**config.mk**
```make
export PLATFORM = asap7
export DESIGN_NAME = dpram_stream_reader
export DESIGN_NICKNAME = d
export VERILOG_FILES = /design/src/rtl/dpram_stream_reader_pkg.sv /design/src/rtl/dpram_stream_reader_stream_fifo4.sv /design/src/rtl/dpram_stream_reader.sv
export SDC_FILE = /design/constraint.sdc
export NUM_CORES = 1
export LEC_CHECK = 0
export ABC_AREA = 0
export ABC_CLOCK_PERIOD_IN_PS = 200
export BUFFER_PORTS_ARGS = -buffer_cell BUFx2_ASAP7_75t_R
export CAP_MARGIN = 40
export CELL_PAD_IN_SITES_DETAIL_PLACEMENT = 1
export CELL_PAD_IN_SITES_GLOBAL_PLACEMENT = 1
export CORE_ASPECT_RATIO = 0.5
export CORE_MARGIN = 1
export CORE_UTILIZATION = 30
export CORNER = BC
export CTS_CLUSTER_DIAMETER = 5
export DETAILED_ROUTE_END_ITERATION = 6
export GPL_TIMING_DRIVEN = 0
export PLACE_DENSITY_LB_ADDON = 0.1
export SLEW_MARGIN = 20
export SYNTH_ARGS = -nofsm -noshare
export SYNTH_HDL_FRONTEND = slang
export SYNTH_SLANG_ARGS = --single-unit
```
**constraint.sdc**
```tcl
# times in ps, capacitances in fF
create_clock -name Clock -period 200 [get_ports Clock]
set_clock_uncertainty 5 [all_clocks]
set_input_delay 40 -clock Clock [delete_from_list [all_inputs] [get_ports Clock]]
set_output_delay 40 -clock Clock [all_outputs]
set_load 1 [all_outputs]
```
**src/rtl/dpram_stream_reader_pkg.sv**
```systemverilog
// Shared types and constants for the dual-port RAM stream reader.
// Optional ring-buffer addressing is selected by DPRAM_STREAM_READER_WRAP_EN.
package dpram_stream_reader_pkg;

  typedef enum logic [1:0] {
    IDLE  = 2'd0,
    READ  = 2'd1,
    DRAIN = 2'd2
  } state_e;

  localparam int FIFO_DEPTH    = 4;
  localparam int ISSUE_LATENCY = 2;

endpackage

```
**src/rtl/dpram_stream_reader_stream_fifo4.sv**
```systemverilog
// Four-entry register FIFO holding {last, data} beats for the stream reader output.
module stream_fifo4
  import dpram_stream_reader_pkg::*;
#(
  parameter int DW = 9,
  localparam int CW = $clog2(FIFO_DEPTH + 1)
) (
  input  logic          clk,
  input  logic          rst,
  input  logic          push,
  input  logic [DW-1:0] push_data,
  input  logic          pop,
  output logic [DW-1:0] head,
  output logic          empty,
  output logic [CW-1:0] count
);

  localparam int PW = $clog2(FIFO_DEPTH);

  logic [DW-1:0] mem_q [FIFO_DEPTH];
  logic [DW-1:0] mem_d [FIFO_DEPTH];
  logic [PW-1:0] wr_ptr_q, wr_ptr_d;
  logic [PW-1:0] rd_ptr_q, rd_ptr_d;
  logic [CW-1:0] count_q, count_d;
  logic          do_push, do_pop;

  // Pointer, storage and occupancy update; a push into a full FIFO only lands alongside a pop
  always_comb begin
    mem_d    = mem_q;
    wr_ptr_d = wr_ptr_q;
    rd_ptr_d = rd_ptr_q;
    count_d  = count_q;
    do_pop   = pop && (count_q != {CW{1'b0}});
    do_push  = push && ((count_q != CW'(FIFO_DEPTH)) || do_pop);
    if (do_push) begin
      mem_d[wr_ptr_q] = push_data;
      wr_ptr_d        = wr_ptr_q + PW'(1);
    end else begin
      wr_ptr_d = wr_ptr_q;
    end
    if (do_pop) begin
      rd_ptr_d = rd_ptr_q + PW'(1);
    end else begin
      rd_ptr_d = rd_ptr_q;
    end
    case ({do_push, do_pop})
      2'b10:   count_d = count_q + CW'(1);
      2'b01:   count_d = count_q - CW'(1);
      default: count_d = count_q;
    endcase
  end

  // FIFO state registers, cleared so the head reads as zero after reset
  always_ff @(posedge clk) begin
    if (rst) begin
      for (int i = 0; i < FIFO_DEPTH; i++) begin
        mem_q[i] <= {DW{1'b0}};
      end
      wr_ptr_q <= {PW{1'b0}};
      rd_ptr_q <= {PW{1'b0}};
      count_q  <= {CW{1'b0}};
    end else begin
      mem_q    <= mem_d;
      wr_ptr_q <= wr_ptr_d;
      rd_ptr_q <= rd_ptr_d;
      count_q  <= count_d;
    end
  end

  assign head  = mem_q[rd_ptr_q];
  assign empty = (count_q == {CW{1'b0}});
  assign count = count_q;

endmodule

```
**src/rtl/dpram_stream_reader.sv**
```systemverilog
// Streams a (start, length) window of a registered-output dual-port RAM as valid/ready beats.
// Define DPRAM_STREAM_READER_WRAP_EN to let reads wrap from DEPTH-1 back to 0.
module dpram_stream_reader
  import dpram_stream_reader_pkg::*;
#(
  parameter int WIDTH = 8,
  parameter int DEPTH = 10,
  localparam int AW = $clog2(DEPTH),
  localparam int LW = $clog2(DEPTH + 1)
) (
  input  logic             Clock,
  input  logic             Reset,
  input  logic             CmdValid,
  output logic             CmdReady,
  input  logic [AW-1:0]    CmdStart,
  input  logic [LW-1:0]    CmdLength,
  output logic             CmdError,
  output logic [AW-1:0]    RdAddress,
  input  logic [WIDTH-1:0] RamQ,
  output logic             OutValid,
  input  logic             OutReady,
  output logic [WIDTH-1:0] OutData,
  output logic             OutLast,
  output logic             Busy
);

  localparam int CW = $clog2(FIFO_DEPTH + 1);

  state_e                   state_q, state_d;
  logic [AW-1:0]            addr_q, addr_d;
  logic [LW-1:0]            rem_q, rem_d;
  logic [ISSUE_LATENCY-1:0] vld_q, vld_d;
  logic [ISSUE_LATENCY-1:0] lst_q, lst_d;
  logic                     err_q, err_d;
  logic                     issue, issue_last, cmd_illegal, credit_ok;
  logic                     fifo_empty, fifo_pop;
  logic [CW-1:0]            fifo_count, inflight;
  logic [WIDTH:0]           fifo_head;

`ifdef DPRAM_STREAM_READER_WRAP_EN
  assign cmd_illegal = (CmdLength == {LW{1'b0}}) || (CmdLength > LW'(DEPTH));
`else
  localparam int EW = LW + 1;
  logic [EW-1:0] cmd_end;
  assign cmd_end     = EW'(CmdStart) + EW'(CmdLength);
  assign cmd_illegal = (CmdLength == {LW{1'b0}}) || (CmdLength > LW'(DEPTH)) ||
                       (cmd_end > EW'(DEPTH));
`endif

  function automatic logic [AW-1:0] next_addr(input logic [AW-1:0] a);
`ifdef DPRAM_STREAM_READER_WRAP_EN
    if (a >= AW'(DEPTH - 1)) begin
      return {AW{1'b0}};
    end else begin
      return a + AW'(1);
    end
`else
    return a + AW'(1);
`endif
  endfunction

  // Reads already in the RAM/alignment pipe count against FIFO space; a same-cycle pop earns no credit
  always_comb begin
    inflight = {CW{1'b0}};
    for (int i = 0; i < ISSUE_LATENCY; i++) begin
      inflight = inflight + CW'(vld_q[i]);
    end
    credit_ok = (fifo_count + inflight) < CW'(FIFO_DEPTH);
  end

  assign fifo_pop = OutReady && !fifo_empty;

  // Next-state, read issue and error pulse
  always_comb begin
    state_d    = state_q;
    addr_d     = addr_q;
    rem_d      = rem_q;
    err_d      = 1'b0;
    issue      = 1'b0;
    issue_last = 1'b0;
    case (state_q)
      IDLE: begin
        if (CmdValid && cmd_illegal) begin
          err_d = 1'b1;
        end else if (CmdValid) begin
          issue      = 1'b1;
          issue_last = (CmdLength == LW'(1));
          addr_d     = CmdStart;
          rem_d      = CmdLength - LW'(1);
          state_d    = READ;
        end else begin
          state_d = IDLE;
        end
      end
      READ: begin
        if (rem_q == {LW{1'b0}}) begin
          state_d = DRAIN;
        end else if (credit_ok) begin
          issue      = 1'b1;
          issue_last = (rem_q == LW'(1));
          addr_d     = next_addr(addr_q);
          rem_d      = rem_q - LW'(1);
          state_d    = (rem_q == LW'(1)) ? DRAIN : READ;
        end else begin
          state_d = READ;
        end
      end
      DRAIN: begin
        if (fifo_pop && fifo_head[WIDTH]) begin
          state_d = IDLE;
        end else begin
          state_d = DRAIN;
        end
      end
      default: state_d = IDLE;
    endcase
    vld_d = {vld_q[ISSUE_LATENCY-2:0], issue};
    lst_d = {lst_q[ISSUE_LATENCY-2:0], issue_last};
  end

  // Control registers; reset flushes the read pipeline along with the FSM
  always_ff @(posedge Clock) begin
    if (Reset) begin
      state_q <= IDLE;
      addr_q  <= {AW{1'b0}};
      rem_q   <= {LW{1'b0}};
      vld_q   <= {ISSUE_LATENCY{1'b0}};
      lst_q   <= {ISSUE_LATENCY{1'b0}};
      err_q   <= 1'b0;
    end else begin
      state_q <= state_d;
      addr_q  <= addr_d;
      rem_q   <= rem_d;
      vld_q   <= vld_d;
      lst_q   <= lst_d;
      err_q   <= err_d;
    end
  end

  stream_fifo4 #(.DW(WIDTH + 1)) u_fifo (
    .clk       (Clock),
    .rst       (Reset),
    .push      (vld_q[ISSUE_LATENCY-1]),
    .push_data ({lst_q[ISSUE_LATENCY-1], RamQ}),
    .pop       (fifo_pop),
    .head      (fifo_head),
    .empty     (fifo_empty),
    .count     (fifo_count)
  );

  assign CmdReady  = (state_q == IDLE);
  assign Busy      = (state_q != IDLE);
  assign CmdError  = err_q;
  assign RdAddress = addr_q;
  assign OutValid  = !fifo_empty;
  assign OutData   = fifo_head[WIDTH-1:0];
  assign OutLast   = fifo_head[WIDTH] && !fifo_empty;

endmodule

```
# After elaboration in Yosys (flattened, before gate mapping)
# Index checks and enable logic that the tools add are counted.
# Widths: inputs -> output; s select.
op_classes:
  n_eq_ne: 11
  n_reduce_logical: 21
  multipliers: 0
  bitwise: 3
  magnitude_cmp: 6
  n_shift: 0
  add_sub_neg: 10
  div: 0
  muxes: 35
ops:
  columns: ["op", "n"]
  rows:
  - ["$bwmux 36", 1]
  - ["$mux 4", 8]
  - ["$mux 9", 3]
  - ["$bmux 9 s2", 1]
  - ["$demux 9 s2", 1]
  - ["$pmux 4 s2", 2]
  - ["$mux 1", 10]
  - ["$mux 2", 5]
  - ["$eq 4x1->1 const B", 2]
  - ["$logic_not 4->1", 2]
  - ["$ne 2x2->1 const B", 4]
  - ["$sub 4x1->4 const B", 2]
  - ["$logic_and 1x1->1", 7]
  - ["$ge 3x3->1 const B", 2]
  - ["$not 2->3", 2]
  - ["$pmux 2 s3", 1]
  - ["$pmux 3 s2", 1]
  - ["$reduce_bool 2->1", 3]
  - ["$add 4x4->5", 1]
  - ["$gt 5x4->1 const B", 1]
  - ["$reduce_and 5->1", 1]
  - ["$add 2x1->2 const B", 2]
  - ["$add 4x1->4 const B", 1]
  - ["$eq 2x1->1 const B", 2]
  - ["other kinds (17)", 21]
totals:
  output_inout_bits: 17
  in_bits: 20
  rom_bits: 0
  register_bits: 58
  wordCells: 99
  mem_bits_rw: 0
  latchBits: 0
  n_memories: 0

# Logic depth before layout (Yosys ltp)
# Gate-level depths: netlist (run 1).
depth:
  depth_word: 8
  mapped_depth: 8
  ltp_nobuf: 5

# Hierarchy
# A second synthesis (run 1) with hierarchy kept.
unflattened:
  hier_cells: 366
  hier_area_um2: 46.904
by_module_without_submodules:
  columns: ["module", "area_per_inst_um2", "seq_area_each_um2", "n_inst", "cells_each"]
  rows:
  - ["stream_fifo4", 32.032, 12.539, 1, 243]
  - ["dpram_stream_reader", 14.872, 4.374, 1, 123]

# Worst setup path after synthesis (run 1)
# No wires, ideal clock.
synth_path:
  path_kind: "register -> register"
  start: "register u_fifo.count_q[1], in the netlist u_fifo.count[1]"
  end: "register u_fifo.mem_q[16] (netlist name)"
  period_less_slack_ps: 195.4
  setup_ps: 15.2
  t_required_ps: 179.8
  n_path_buf: 2
  t_arrival_ps: 175.3
  slack_ps: 4.6
  path_stages_with_launch: 8
  cell_sequence: "DFFHQNx1 > AND2x4 > AO21x2 > OR3x1 > BUFx6f > BUFx6f > NAND2x1 > OA211x2"
synth_via:
  elab_chain_len: 6
  word_cells_on_any_way: 8
  classes_between: "eq/ne: 1; reduce/logical: 7"
synth_lines:
  columns: ["item", "line_no", "rtl"]
  rows:
  - ["from (decl)", "dpram_stream_reader_stream_fifo4.sv:24", "logic [CW-1:0] count_q, count_d;"]
  - ["from (signal assigned)", "dpram_stream_reader_stream_fifo4.sv:61", "count_q <= {CW{1'b0}};"]
  - ["from (signal assigned)", "dpram_stream_reader_stream_fifo4.sv:66", "count_q <= count_d;"]
  - ["$logic_not 3->1", "dpram_stream_reader_stream_fifo4.sv:71", "assign empty = (count_q == {CW{1'b0}});"]
  - ["$logic_not 1->1", "dpram_stream_reader.sv:71", "assign fifo_pop = OutReady && !fifo_empty;"]
  - ["$logic_and 1x1->1", "dpram_stream_reader.sv:71", null]
  - ["$logic_and 1x1->1", "dpram_stream_reader_stream_fifo4.sv:33", "do_pop = pop && (count_q != {CW{1'b0}});"]
  - ["$logic_or 1x1->1 (*)", "dpram_stream_reader_stream_fifo4.sv:34", "do_push = push && ((count_q != CW'(FIFO_DEPTH)) || do_pop);"]
  - ["$logic_and 1x1->1 (*)", "dpram_stream_reader_stream_fifo4.sv:34", null]
  - ["to (signal, indexed assignment)", "dpram_stream_reader_stream_fifo4.sv:57", "mem_q[i] <= {DW{1'b0}};"]
  - ["to (signal assigned)", "dpram_stream_reader_stream_fifo4.sv:63", "mem_q <= mem_d;"]
  - ["to (decl)", "dpram_stream_reader_stream_fifo4.sv:20", "logic [DW-1:0] mem_q [FIFO_DEPTH];"]
# Every way passes the cells marked *; elsewhere a longest branch is shown, timed or not.
# A chain may end at the register's enable or synchronous reset.

# Worst setup path after layout (run 1)
layout_path:
  start: "register u_fifo.rd_ptr_q[0]"
  end: "output port OutLast"
layout_via:
  elab_chain_len: 5
layout_lines:
  columns: ["item", "line_no", "rtl"]
  rows:
  - ["from (decl)", "dpram_stream_reader_stream_fifo4.sv:23", "logic [PW-1:0] rd_ptr_q, rd_ptr_d;"]
  - ["from (signal assigned)", "dpram_stream_reader_stream_fifo4.sv:60", "rd_ptr_q <= {PW{1'b0}};"]
  - ["from (signal assigned)", "dpram_stream_reader_stream_fifo4.sv:65", "rd_ptr_q <= rd_ptr_d;"]
  - ["$not 2->3 (not written as such)", "dpram_stream_reader_stream_fifo4.sv:70", "assign head = mem_q[rd_ptr_q];"]
  - ["$bmux 9 s2", "dpram_stream_reader_stream_fifo4.sv:70", null]
  - ["$mux 9 (not written as such) (2 in a row)", "dpram_stream_reader_stream_fifo4.sv:70", null]
  - ["$logic_and 1x1->1", "dpram_stream_reader.sv:157", "assign OutLast = fifo_head[WIDTH] && !fifo_empty;"]
  - ["to (decl)", "dpram_stream_reader.sv:23", "output logic OutLast,"]
# Every way passes these cells. The select of a mux whose other input is x is not followed.

==> impl_metrics.csv, run 1 <==
group,metric,value,unit
detailed_routing,drtPass1Iterations,3,
floorplanning,rows,32,
final_layout,stdcell_count,484,
yosys,synth_compound_area_share,26.4,%
cts,clkLatencyLatePin,46,ps
cts,cts.path.max_buffers,2,
timing,hold_ws,3.48,ps
yosys,synth.area.top_cells,"DFFHQNx1, OA211x2, NAND2x1",
placement,dp.cells,451,
detailed_routing,drt_iter0_drc,71,
final_layout,drive_gt1_share,46.7,%
worst_setup_path,path_max_fanout,8,
cts,cts_tree,"built",
floorplanning,dieHeight,10.8,µm
yosys,synth_nets,376,
detailed_routing,drc,0,
power,cellPowerDensity,18100,nW/µm²
power,power,0.994,mW
floorplanning,coreArea,151,µm²
final_layout,nFillCells,897,
cts,cts.sink_count,58,
final_layout,n_antenna_cell,0,
timing,slew_headroom,86.8,%
timing,fmax,4.29,GHz
min_path,min_path_type,"in2reg",
placement,port_buffers,31,
run,drv_cap,0,
yosys,synth_top_area_share,36.6,%
timing,worst-slew-pin-transition,42.4,ps
final_layout,syn2layout_area_growth,19.1,%
floorplanning,die_w,19.6,µm
yosys,synthFlopType,"DFFHQNx1",
yosys,syn-cell-area,46.2,µm²
yosys,synth_warnings,1,
timing,fin_ws,-33.3,ps
power,vdd_ir_drop_max,3270,µV
timing,setup_viol,10,
global_routing,gr-usage-all-layers,6.88,%
timing,tns,-292,ps
yosys,avgSynthCellArea,0.130,µm²
worst_setup_path,critPathMaxStageDelay,43,ps
power,p_leak,42.3,nW
yosys,yosysTopAreaCell,"DFFHQNx1",
global_routing,grt_pass1_wl,1800,µm
worst_setup_path,worst-r2r-setup-slack,-1,ps
cts,cts_root_buffer,"BUFx4",
worst_setup_path,crit_chain,"BUFx6f, NAND2x1, OA211x2, AO21x1, AND2x2, BUFx3",
worst_setup_path,worstPathArrival,188,ps
cts,cts_made_buffers,9,
detailed_routing,wl,1140,µm
placement,place_hpwl,794,µm
yosys,postSynth.asyncResetShare,0,%
final_layout,fin_nets,435,
yosys,ys_ff_latch,58,
worst_setup_path,end_kind,"output port",
yosys,synthSimpleGateAreaFrac,23.8,%
timing,period_minus_slack,233,ps
floorplanning,die-area,211,µm²
placement,place.gp.congestion,0.518,
timing,final_hold_viol_count,0,
detailed_routing,via_per_inst,7.19,
cts,path_clk_slew,15,ps
worst_setup_path,cp_top_family,"compound AO/OA/AOI/OAI gates",
cts,htreeDepth,3,
timing,grt_setup_unrepaired,"true",
yosys,ys_seq_area_share,36.6,%
yosys,synth_fa_ha_area_share,0.284,%
global_routing,grt_pass1_vias,3455,
worst_setup_path,slowest_stage,"DFFHQNx1",
global_routing,grt_max_degree,20,
worst_setup_path,start_kind,"flip-flop",
worst_setup_path,path_buf_inv,2,
worst_setup_path,rr_endpoint,"rem_q[3]",
global_routing,grt_remaining_overflow,0,
worst_setup_path,cp_num_cells,6,
worst_setup_path,crit_start,"u_fifo.rd_ptr_q[0]",
run_status,status,"complete, but fails checks",
worst_setup_path,regToRegStartpoint,"u_fifo.count[0]",
timing,slew_violations,0,
floorplanning,pin_count,37,
placement,dp_slack,-23.3,ps
yosys,post-synth-top-count-cell,"DFFHQNx1",
yosys,postSynthCellCount,356,
worst_setup_path,crit_end,"OutLast",
worst_setup_path,path_class,"reg2out",
timing,post-route-period-util,117,%
run_status,violations,"negative setup slack",
yosys,synth_cell_type_count,35,
worst_setup_path,crit_required,155,ps
yosys,synth_comb_area_leader,"compound AO/OA/AOI/OAI gates",
yosys,synth_common_cells,"DFFHQNx1, OA211x2, NAND2x1",
detailed_routing,via_count,3480,
yosys,yosys.area_share.xor_xnor,3.12,%
detailed_routing,routedWlPerCell,2.36,µm
floorplanning,initial_utilization,30.6,%
detailed_routing,ant_nets,0,
worst_setup_path,worst_r2r_path_depth,8,
[flip-flops by register name (all words and copies together) (netlist names)]
name,cells
state_q,2
RdAddress,4
vld_q,2
u_fifo.wr_ptr_q,2
u_fifo.rd_ptr_q,2
rem_q,4
u_fifo.mem_q,36
u_fifo.count,3
lst_q,2
CmdError,1
[stage by stage]
| step | instance area, µm² | util (%) |
|---|---|---|
| floorplan | 46.2 | - |
| global placement | 50.3 | 33.3 |
| detailed placement | 50.3 | 33.3 |
| CTS | 53.6 | 35.4 |
| global route | 55.0 | 36.4 |
| finish | 55.0 | 36.4 |
[area by class of cell]
class | instances | area (µm²) | share of cell area, %
clock inverters | 2 | 0.146 | 0.265
plain buffers | 29 | 3.48 | 6.33
inverters | 32 | 1.46 | 2.65
repair buffers | 48 | 4.11 | 7.47
multi-input cells | 237 | 25.0 | 45.5
well taps | 64 | 1.87 | 3.39
clock buffers | 14 | 2.01 | 3.66
flip-flops and latches | 58 | 16.9 | 30.8
[per-layer routing]
| metal | GRT usage [%] | up-vias | wire length (µm) |
|---|---|---|---|
| M4 | 2.11 | 22 | 64 |
| M7 | 0 | - | 0 |
| M5 | 1.52 | 0 | 23 |
| M3 | 14.0 | 121 | 543 |
| M1 | - | 1364 | - |
| M2 | 15.6 | 1973 | 513 |
| M6 | 0 | 0 | 0 |
[cell usage in the layout, fill, tap and decap left out, types with 10 or more instances in the layout]
cell	instances
INVx1	30
BUFx3	25
AND3x1	14
OAI21x1	14
NAND2x1	52
OA211x2	54
AO21x1	16
BUFx2	34
DFFHQNx1	57
OR2x2	10
BUFx6f	17
[cell families (layout without fill, tap and decap cells)]
logic type,Yosys count,after routing
buf+inv,62,125
xor+xnor,9,9
flops,58,58
fa+ha+maj,1,1
compound gates,106,106
simple gates,120,121
[report_power, final]
part	internal [mW]	switching [mW]	total, mW
sequential	0.446	0.00622	0.452
combinational	0.0515	0.0518	0.103
clock	0.264	0.175	0.438
total	0.761	0.233	0.994
[worst min path at each step]
stage | start | end | slack [ps] | cells past startpoint
finish | Reset | state_q[0] | 3 | 2
global route | Reset | state_q[0] | 3 | 2
CTS | Reset | state_q[0] | 3 | 2
detailed placement | lst_q[0] | lst_q[1] | 28 | 1
global placement | lst_q[0] | lst_q[1] | 28 | 1
floorplan | lst_q[0] | lst_q[1] | 28 | 1
[timing repair]
| action | 4_1_cts | 5_1_grt |
|---|---|---|
| setup endpoints to repair | 22 | 19 |
| pin swaps | 0 | 13 |
| gates resized for setup | 22 | 9 |
| gates cloned | 0 | 2 |
| hold buffers | 0 | 0 |
| setup buffers | 6 | 10 |
Note: power is estimated with default switching activity, not from simulation.
==> run 2, diff against run 1 <==
--- a/config.mk
+++ b/config.mk
@@ -13,7 +13,7 @@
 export CELL_PAD_IN_SITES_GLOBAL_PLACEMENT = 1
 export CORE_ASPECT_RATIO = 0.5
 export CORE_MARGIN = 1
-export CORE_UTILIZATION = 30
+export CORE_UTILIZATION = 42
 export CORNER = BC
 export CTS_CLUSTER_DIAMETER = 5
 export DETAILED_ROUTE_END_ITERATION = 6
==> run 2 against run 1 <==
The flow still finishes with violations (negative setup slack). Largest power group unchanged. Register-to-register slack better by 7 ps. Design area down 2.4%. Clock-buffer cell count unchanged. Largest cell class unchanged.
==> impl_metrics.csv, run 2 (synthesis gave the netlist of run 1 again) <==
group,metric,value,unit
worst_setup_path,path_buf_inv,2,
detailed_routing,drc,0,
detailed_routing,wl,1000,µm
final_layout,n_antenna_cell,0,
detailed_routing,routedWlPerCell,2.14,µm
worst_setup_path,start_kind,"flip-flop",
cts,cts_root_buffer,"BUFx4",
worst_setup_path,slowest_stage,"DFFHQNx1",
cts,cts_made_buffers,9,
detailed_routing,via_per_inst,7.15,
floorplanning,die-area,159,µm²
power,vdd_ir_drop_max,3770,µV
global_routing,grt_pass1_wl,1620,µm
detailed_routing,ant_nets,0,
floorplanning,initial_utilization,42.8,%
final_layout,drive_gt1_share,45.0,%
worst_setup_path,worst_r2r_path_depth,6,
min_path,min_path_type,"in2reg",
cts,cts.path.max_buffers,2,
final_layout,final_common_cell,"DFFHQNx1",
final_layout,largest_reg_flops,36,
timing,tns,-263,ps
timing,worst-slew-pin-transition,43.2,ps
timing,grt_setup_unrepaired,"true",
final_layout,syn2layout_area_growth,16.3,%
worst_setup_path,crit_chain,"BUFx6f, NAND2x1, OA211x2, AO21x1, AND2x2, BUFx3",
timing,final_hold_viol_count,0,
floorplanning,rows,27,
timing,post-route-period-util,115,%
cts,hold_buffers,0,
min_path,whs_endpoint,"state_q[0]",
placement,port_buffers,31,
worst_setup_path,critPathMaxStageDelay,42,ps
run_status,violations,"negative setup slack",
floorplanning,die_w,16.8,µm
power,p_leak,40.5,nW
timing,fin_ws,-31.0,ps
cts,htreeDepth,3,
worst_setup_path,cp_top_family,"compound AO/OA/AOI/OAI gates",
detailed_routing,drt_iter0_drc,78,
final_layout,seqCellArea,16.9,µm²
final_layout,largest_register,"u_fifo.mem_q",
detailed_routing,drtPass1Iterations,4,
final_layout,final_util,49.8,%
worst_setup_path,worst-r2r-setup-slack,6,ps
timing,period_minus_slack,231,ps
worst_setup_path,crit_required,155,ps
cts,cts.sink_count,58,
worst_setup_path,path_max_fanout,5,
floorplanning,pin_count,37,
worst_setup_path,path_class,"reg2out",
placement,place_hpwl,728,µm
global_routing,grt_pass1_vias,3290,
cts,clkLatencyLatePin,45,ps
power,power,0.980,mW
run_status,status,"complete, but fails checks",
final_layout,fin_nets,428,
floorplanning,dieHeight,9.42,µm
worst_setup_path,end_kind,"output port",
min_path,hold_start,"Reset",
final_layout,multi_input_area,24.9,µm²
placement,place.gp.congestion,0.529,
run,drv_cap,0,
min_path,min_path_cells,2,
final_layout,nFillCells,740,
timing,slew_headroom,86.5,%
final_layout,layout_common_cells,"DFFHQNx1, NAND2x1, OA211x2, BUFx2, INVx1",
global_routing,grt_remaining_overflow,0,
cts,path_clk_slew,16,ps
cts,cts_tree,"built",
timing,setup_viol,9,
global_routing,gr-usage-all-layers,8.19,%
detailed_routing,via_count,3337,
timing,hold_ws,3.14,ps
floorplanning,coreArea,108,µm²
power,cellPowerDensity,18200,nW/µm²
worst_setup_path,regToRegStartpoint,"vld_q[1]",
global_routing,grt_max_degree,11,
worst_setup_path,rr_endpoint,"RdAddress[1]",
worst_setup_path,worstPathArrival,186,ps
timing,fmax,4.33,GHz
timing,slew_violations,0,
run 2: final cells by class:
| class | instances | area share, % |
|---|---|---|
| flip-flops and latches | 58 | 31.5 |
| well taps | 54 | 2.93 |
| clock inverters | 2 | 0.271 |
| clock buffers | 14 | 3.66 |
| multi-input cells | 237 | 46.3 |
| repair buffers | 43 | 6.73 |
| inverters | 32 | 2.69 |
| plain buffers | 27 | 5.89 |
run 2: how the worst max path moves through the flow:
stage | start | end | slack, ps | depth (start not counted)
floorplan | u_fifo.count[1] | u_fifo.mem_q[16] | 5 | 7
global placement | u_fifo.rd_ptr_q[0] | OutLast | -17 | 6
detailed placement | u_fifo.rd_ptr_q[0] | OutLast | -20 | 6
CTS | u_fifo.rd_ptr_q[0] | OutData[7] | -33 | 6
global route | u_fifo.rd_ptr_q[0] | OutLast | -38 | 6
finish | u_fifo.rd_ptr_q[0] | OutLast | -31 | 6
run 2: metal layers:
| metal | GRT usage [%] | up-vias | wire (µm) |
|---|---|---|---|
| M6 | 0 | 0 | 0 |
| M1 | - | 1350 | - |
| M4 | 2.98 | 21 | 59 |
| M7 | 0 | - | 0 |
| M5 | 2.11 | 0 | 24 |
| M2 | 17.8 | 1859 | 422 |
| M3 | 16.7 | 107 | 494 |
run 2: worst register-to-register path, stage delays in order (launching register included):
cell	delay (ps)
DFFHQNx1	41
BUFx6f	20
MAJx2	22
OR3x2	28
AO21x2	28
AO32x1	27
AO32x1	21
run 2: through the flow:
step,instances,area [µm²],setup slack (ps)
after floorplan,356,46.2,4.55
after global placement,441,50.1,-17.2
after detailed placement,441,50.1,-19.9
after CTS,460,52.9,-33.3
after global routing,467,53.7,-38.0
final,467,53.7,-31.0
run 2: timing repair:
item                                   4_1_cts  5_1_grt
endpoints found under the hold margin        0        0
setup buffers                                3        7
pin swaps                                    1        3
cloned                                       0        3
setup endpoints to repair                   22       23
gates resized for setup                     22        7
run 2: report_power, final:
group          total (mW)  leakage [nW]  internal, mW  switching (mW)
Sequential          0.452          9.61         0.446         0.00621
Combinational       0.100          29.1        0.0504          0.0497
Clock               0.428          1.78         0.258           0.170
Total               0.980          40.5         0.754           0.226
==> run 3, diff against run 2 <==
--- a/config.mk
+++ b/config.mk
@@ -23,3 +23,4 @@
 export SYNTH_ARGS = -nofsm -noshare
 export SYNTH_HDL_FRONTEND = slang
 export SYNTH_SLANG_ARGS = --single-unit
+export TNS_END_PERCENT = 1
==> run 3 against run 2 <==
The flow still finishes with violations (negative setup slack). Total power hardly changed. Via count is essentially flat. Non-clock buffer count fell by 3. Design area grew 0.22%. Die area stayed put. Critical path depth unchanged. First-iteration DRC count down 44%. Worst hold slack got worse by 0.16 ps. Wire length rose by 2.9%. Fmax grew 0.36%. Sequential power about the same. Critical endpoint unchanged. Largest cell class unchanged. Highest routed layer unchanged.
==> impl_metrics.csv, run 3 (synthesis gave the netlist of run 1 again) <==
group,metric,value,unit
power,vdd_ir_drop_max,4010,µV
min_path,min_path_type,"in2reg",
detailed_routing,via_count,3334,
timing,worst-slew-pin-transition,42.7,ps
worst_setup_path,path_class,"reg2out",
placement,place.gp.congestion,0.529,
cts,path_clk_slew,16,ps
min_path,whs_endpoint,"state_q[0]",
worst_setup_path,crit_chain,"BUFx3, BUFx6f, OA211x2, AO21x1, AND2x2, BUFx3",
run_status,status,"complete, but fails checks",
worst_setup_path,crit_required,155,ps
final_layout,syn2layout_area_growth,16.5,%
timing,fin_ws,-30.2,ps
worst_setup_path,cp_top_family,"buffers and inverters",
min_path,min_path_cells,2,
power,cellPowerDensity,18200,nW/µm²
timing,slew_headroom,86.7,%
cts,hold_buffers,0,
cts,cts_root_buffer,"BUFx4",
final_layout,largest_reg_flops,36,
run_status,violations,"negative setup slack",
floorplanning,rows,27,
worst_setup_path,cpMostUsedCell,"BUFx3",
cts,cts_made_buffers,9,
worst_setup_path,slowest_stage,"DFFHQNx1",
worst_setup_path,rr_endpoint,"u_fifo.mem_q[16]",
worst_setup_path,critPathMaxStageDelay,41,ps
floorplanning,initial_utilization,42.8,%
timing,final_hold_viol_count,0,
worst_setup_path,regToRegStartpoint,"u_fifo.count[1]",
detailed_routing,wl,1030,µm
cts,cts.sink_count,58,
worst_setup_path,start_kind,"flip-flop",
final_layout,drive_gt1_share,44.7,%
cts,cts.path.max_buffers,2,
detailed_routing,via_per_inst,7.20,
global_routing,grt_pass1_vias,3282,
floorplanning,pin_count,37,
run,drv_cap,0,
global_routing,grt_remaining_overflow,0,
cts,cts_tree,"built",
final_layout,n_antenna_cell,0,
worst_setup_path,worst-r2r-setup-slack,-4,ps
final_layout,final_util,49.9,%
final_layout,final_common_cell,"DFFHQNx1",
global_routing,gr-usage-all-layers,8.17,%
power,p_leak,41.3,nW
floorplanning,die-area,159,µm²
floorplanning,die_w,16.8,µm
worst_setup_path,path_buf_inv,3,
worst_setup_path,end_kind,"output port",
final_layout,fin_nets,424,
timing,setup_viol,12,
min_path,hold_start,"Reset",
timing,slew_violations,0,
detailed_routing,routedWlPerCell,2.22,µm
detailed_routing,drtPass1Iterations,2,
worst_setup_path,worstPathArrival,185,ps
placement,dp_slack,-19.9,ps
placement,port_buffers,31,
timing,post-route-period-util,115,%
floorplanning,dieHeight,9.42,µm
global_routing,grt_max_degree,11,
global_routing,grt_pass1_wl,1620,µm
worst_setup_path,worst_r2r_path_depth,7,
timing,period_minus_slack,230,ps
detailed_routing,drc,0,
cts,clkLatencyLatePin,46,ps
detailed_routing,drt_iter0_drc,44,
final_layout,largest_register,"u_fifo.mem_q",
detailed_routing,ant_nets,0,
floorplanning,coreArea,108,µm²
timing,grt_setup_unrepaired,"true",
final_layout,layout_common_cells,"DFFHQNx1, OA211x2, NAND2x1, BUFx2, INVx1",
timing,fmax,4.34,GHz
placement,place_hpwl,728,µm
worst_setup_path,path_max_fanout,4,
cts,htreeDepth,3,
## run 3: cell types whose count changed in the layout (fill, tap and decap cells not counted)
cell,before,now
BUFx3,21,16
BUFx12f,2,5
BUFx6f,13,12
NAND2x1,54,53
## run 3: metrics by stage
stage                     total power [mW]  TNS [ps]  hold WS [ps]  cells  instance area [µm²]
after global routing                  1.00      -351          1.44    463                 53.9
after CTS                            0.983      -290          1.56    459                 53.1
after detailed placement             0.564      -156          29.0    441                 50.1
after floorplan                      0.540         0          27.7    356                 46.2
after global placement               0.563      -117          28.3    441                 50.1
final                                0.980      -264          2.98    463                 53.9
## run 3: area by class of cell
type | instances | area (µm²)
inverters | 32 | 1.44
multi-input cells | 236 | 24.8
well taps | 54 | 1.57
repair buffers | 37 | 3.03
clock buffers | 14 | 1.97
plain buffers | 30 | 3.95
flip-flops and latches | 58 | 16.9
clock inverters | 2 | 0.146
fillers | 727 | 54.0
## run 3: worst reg2reg max path: stages, from the launching register on
cell      delay [ps]
DFFHQNx2          54
AND2x4            21
AO21x2            23
OR3x1             26
BUFx6f            18
BUFx6f            21
NAND2x1            9
OA211x2           20
## run 3: how the worst max path moves through the flow
stage / end / cells after the start / slack [ps] / start
6_report: OutLast / 6 / -30 / u_fifo.rd_ptr_q[0]
5_1_grt: OutLast / 6 / -37 / u_fifo.rd_ptr_q[0]
4_1_cts: OutData[7] / 6 / -33 / u_fifo.rd_ptr_q[0]
3_5_place_dp: OutLast / 6 / -20 / u_fifo.rd_ptr_q[0]
3_3_place_gp: OutLast / 6 / -17 / u_fifo.rd_ptr_q[0]
2_1_floorplan: u_fifo.mem_q[16] / 7 / 5 / u_fifo.count[1]
## run 3: repair_timing
action                     4_1_cts  5_1_grt
pin swaps                        3        3
cloned                           0        2
setup endpoints to repair       22       24
resized for setup               24       10
setup buffers                    2        2
## run 3: report_power, final
group | leakage (nW) | internal [mW] | total, mW | switching [mW]
Sequential | 9.61 | 0.446 | 0.452 | 0.00617
Clock | 1.78 | 0.258 | 0.428 | 0.170
Combinational | 29.9 | 0.0501 | 0.0996 | 0.0495
## run 3: layer usage
layer  wire (µm)  vias up  part of all wire [%]  global-route usage, %
M1             -     1341                     -                      -
M3           506      119                    49                   16.7
M5            24        0                   2.3                   2.11
M4            71       21                   6.9                   2.98
M2           428     1853                    42                   17.7
M7             0        -                     0                      0
M6             0        0                     0                      0
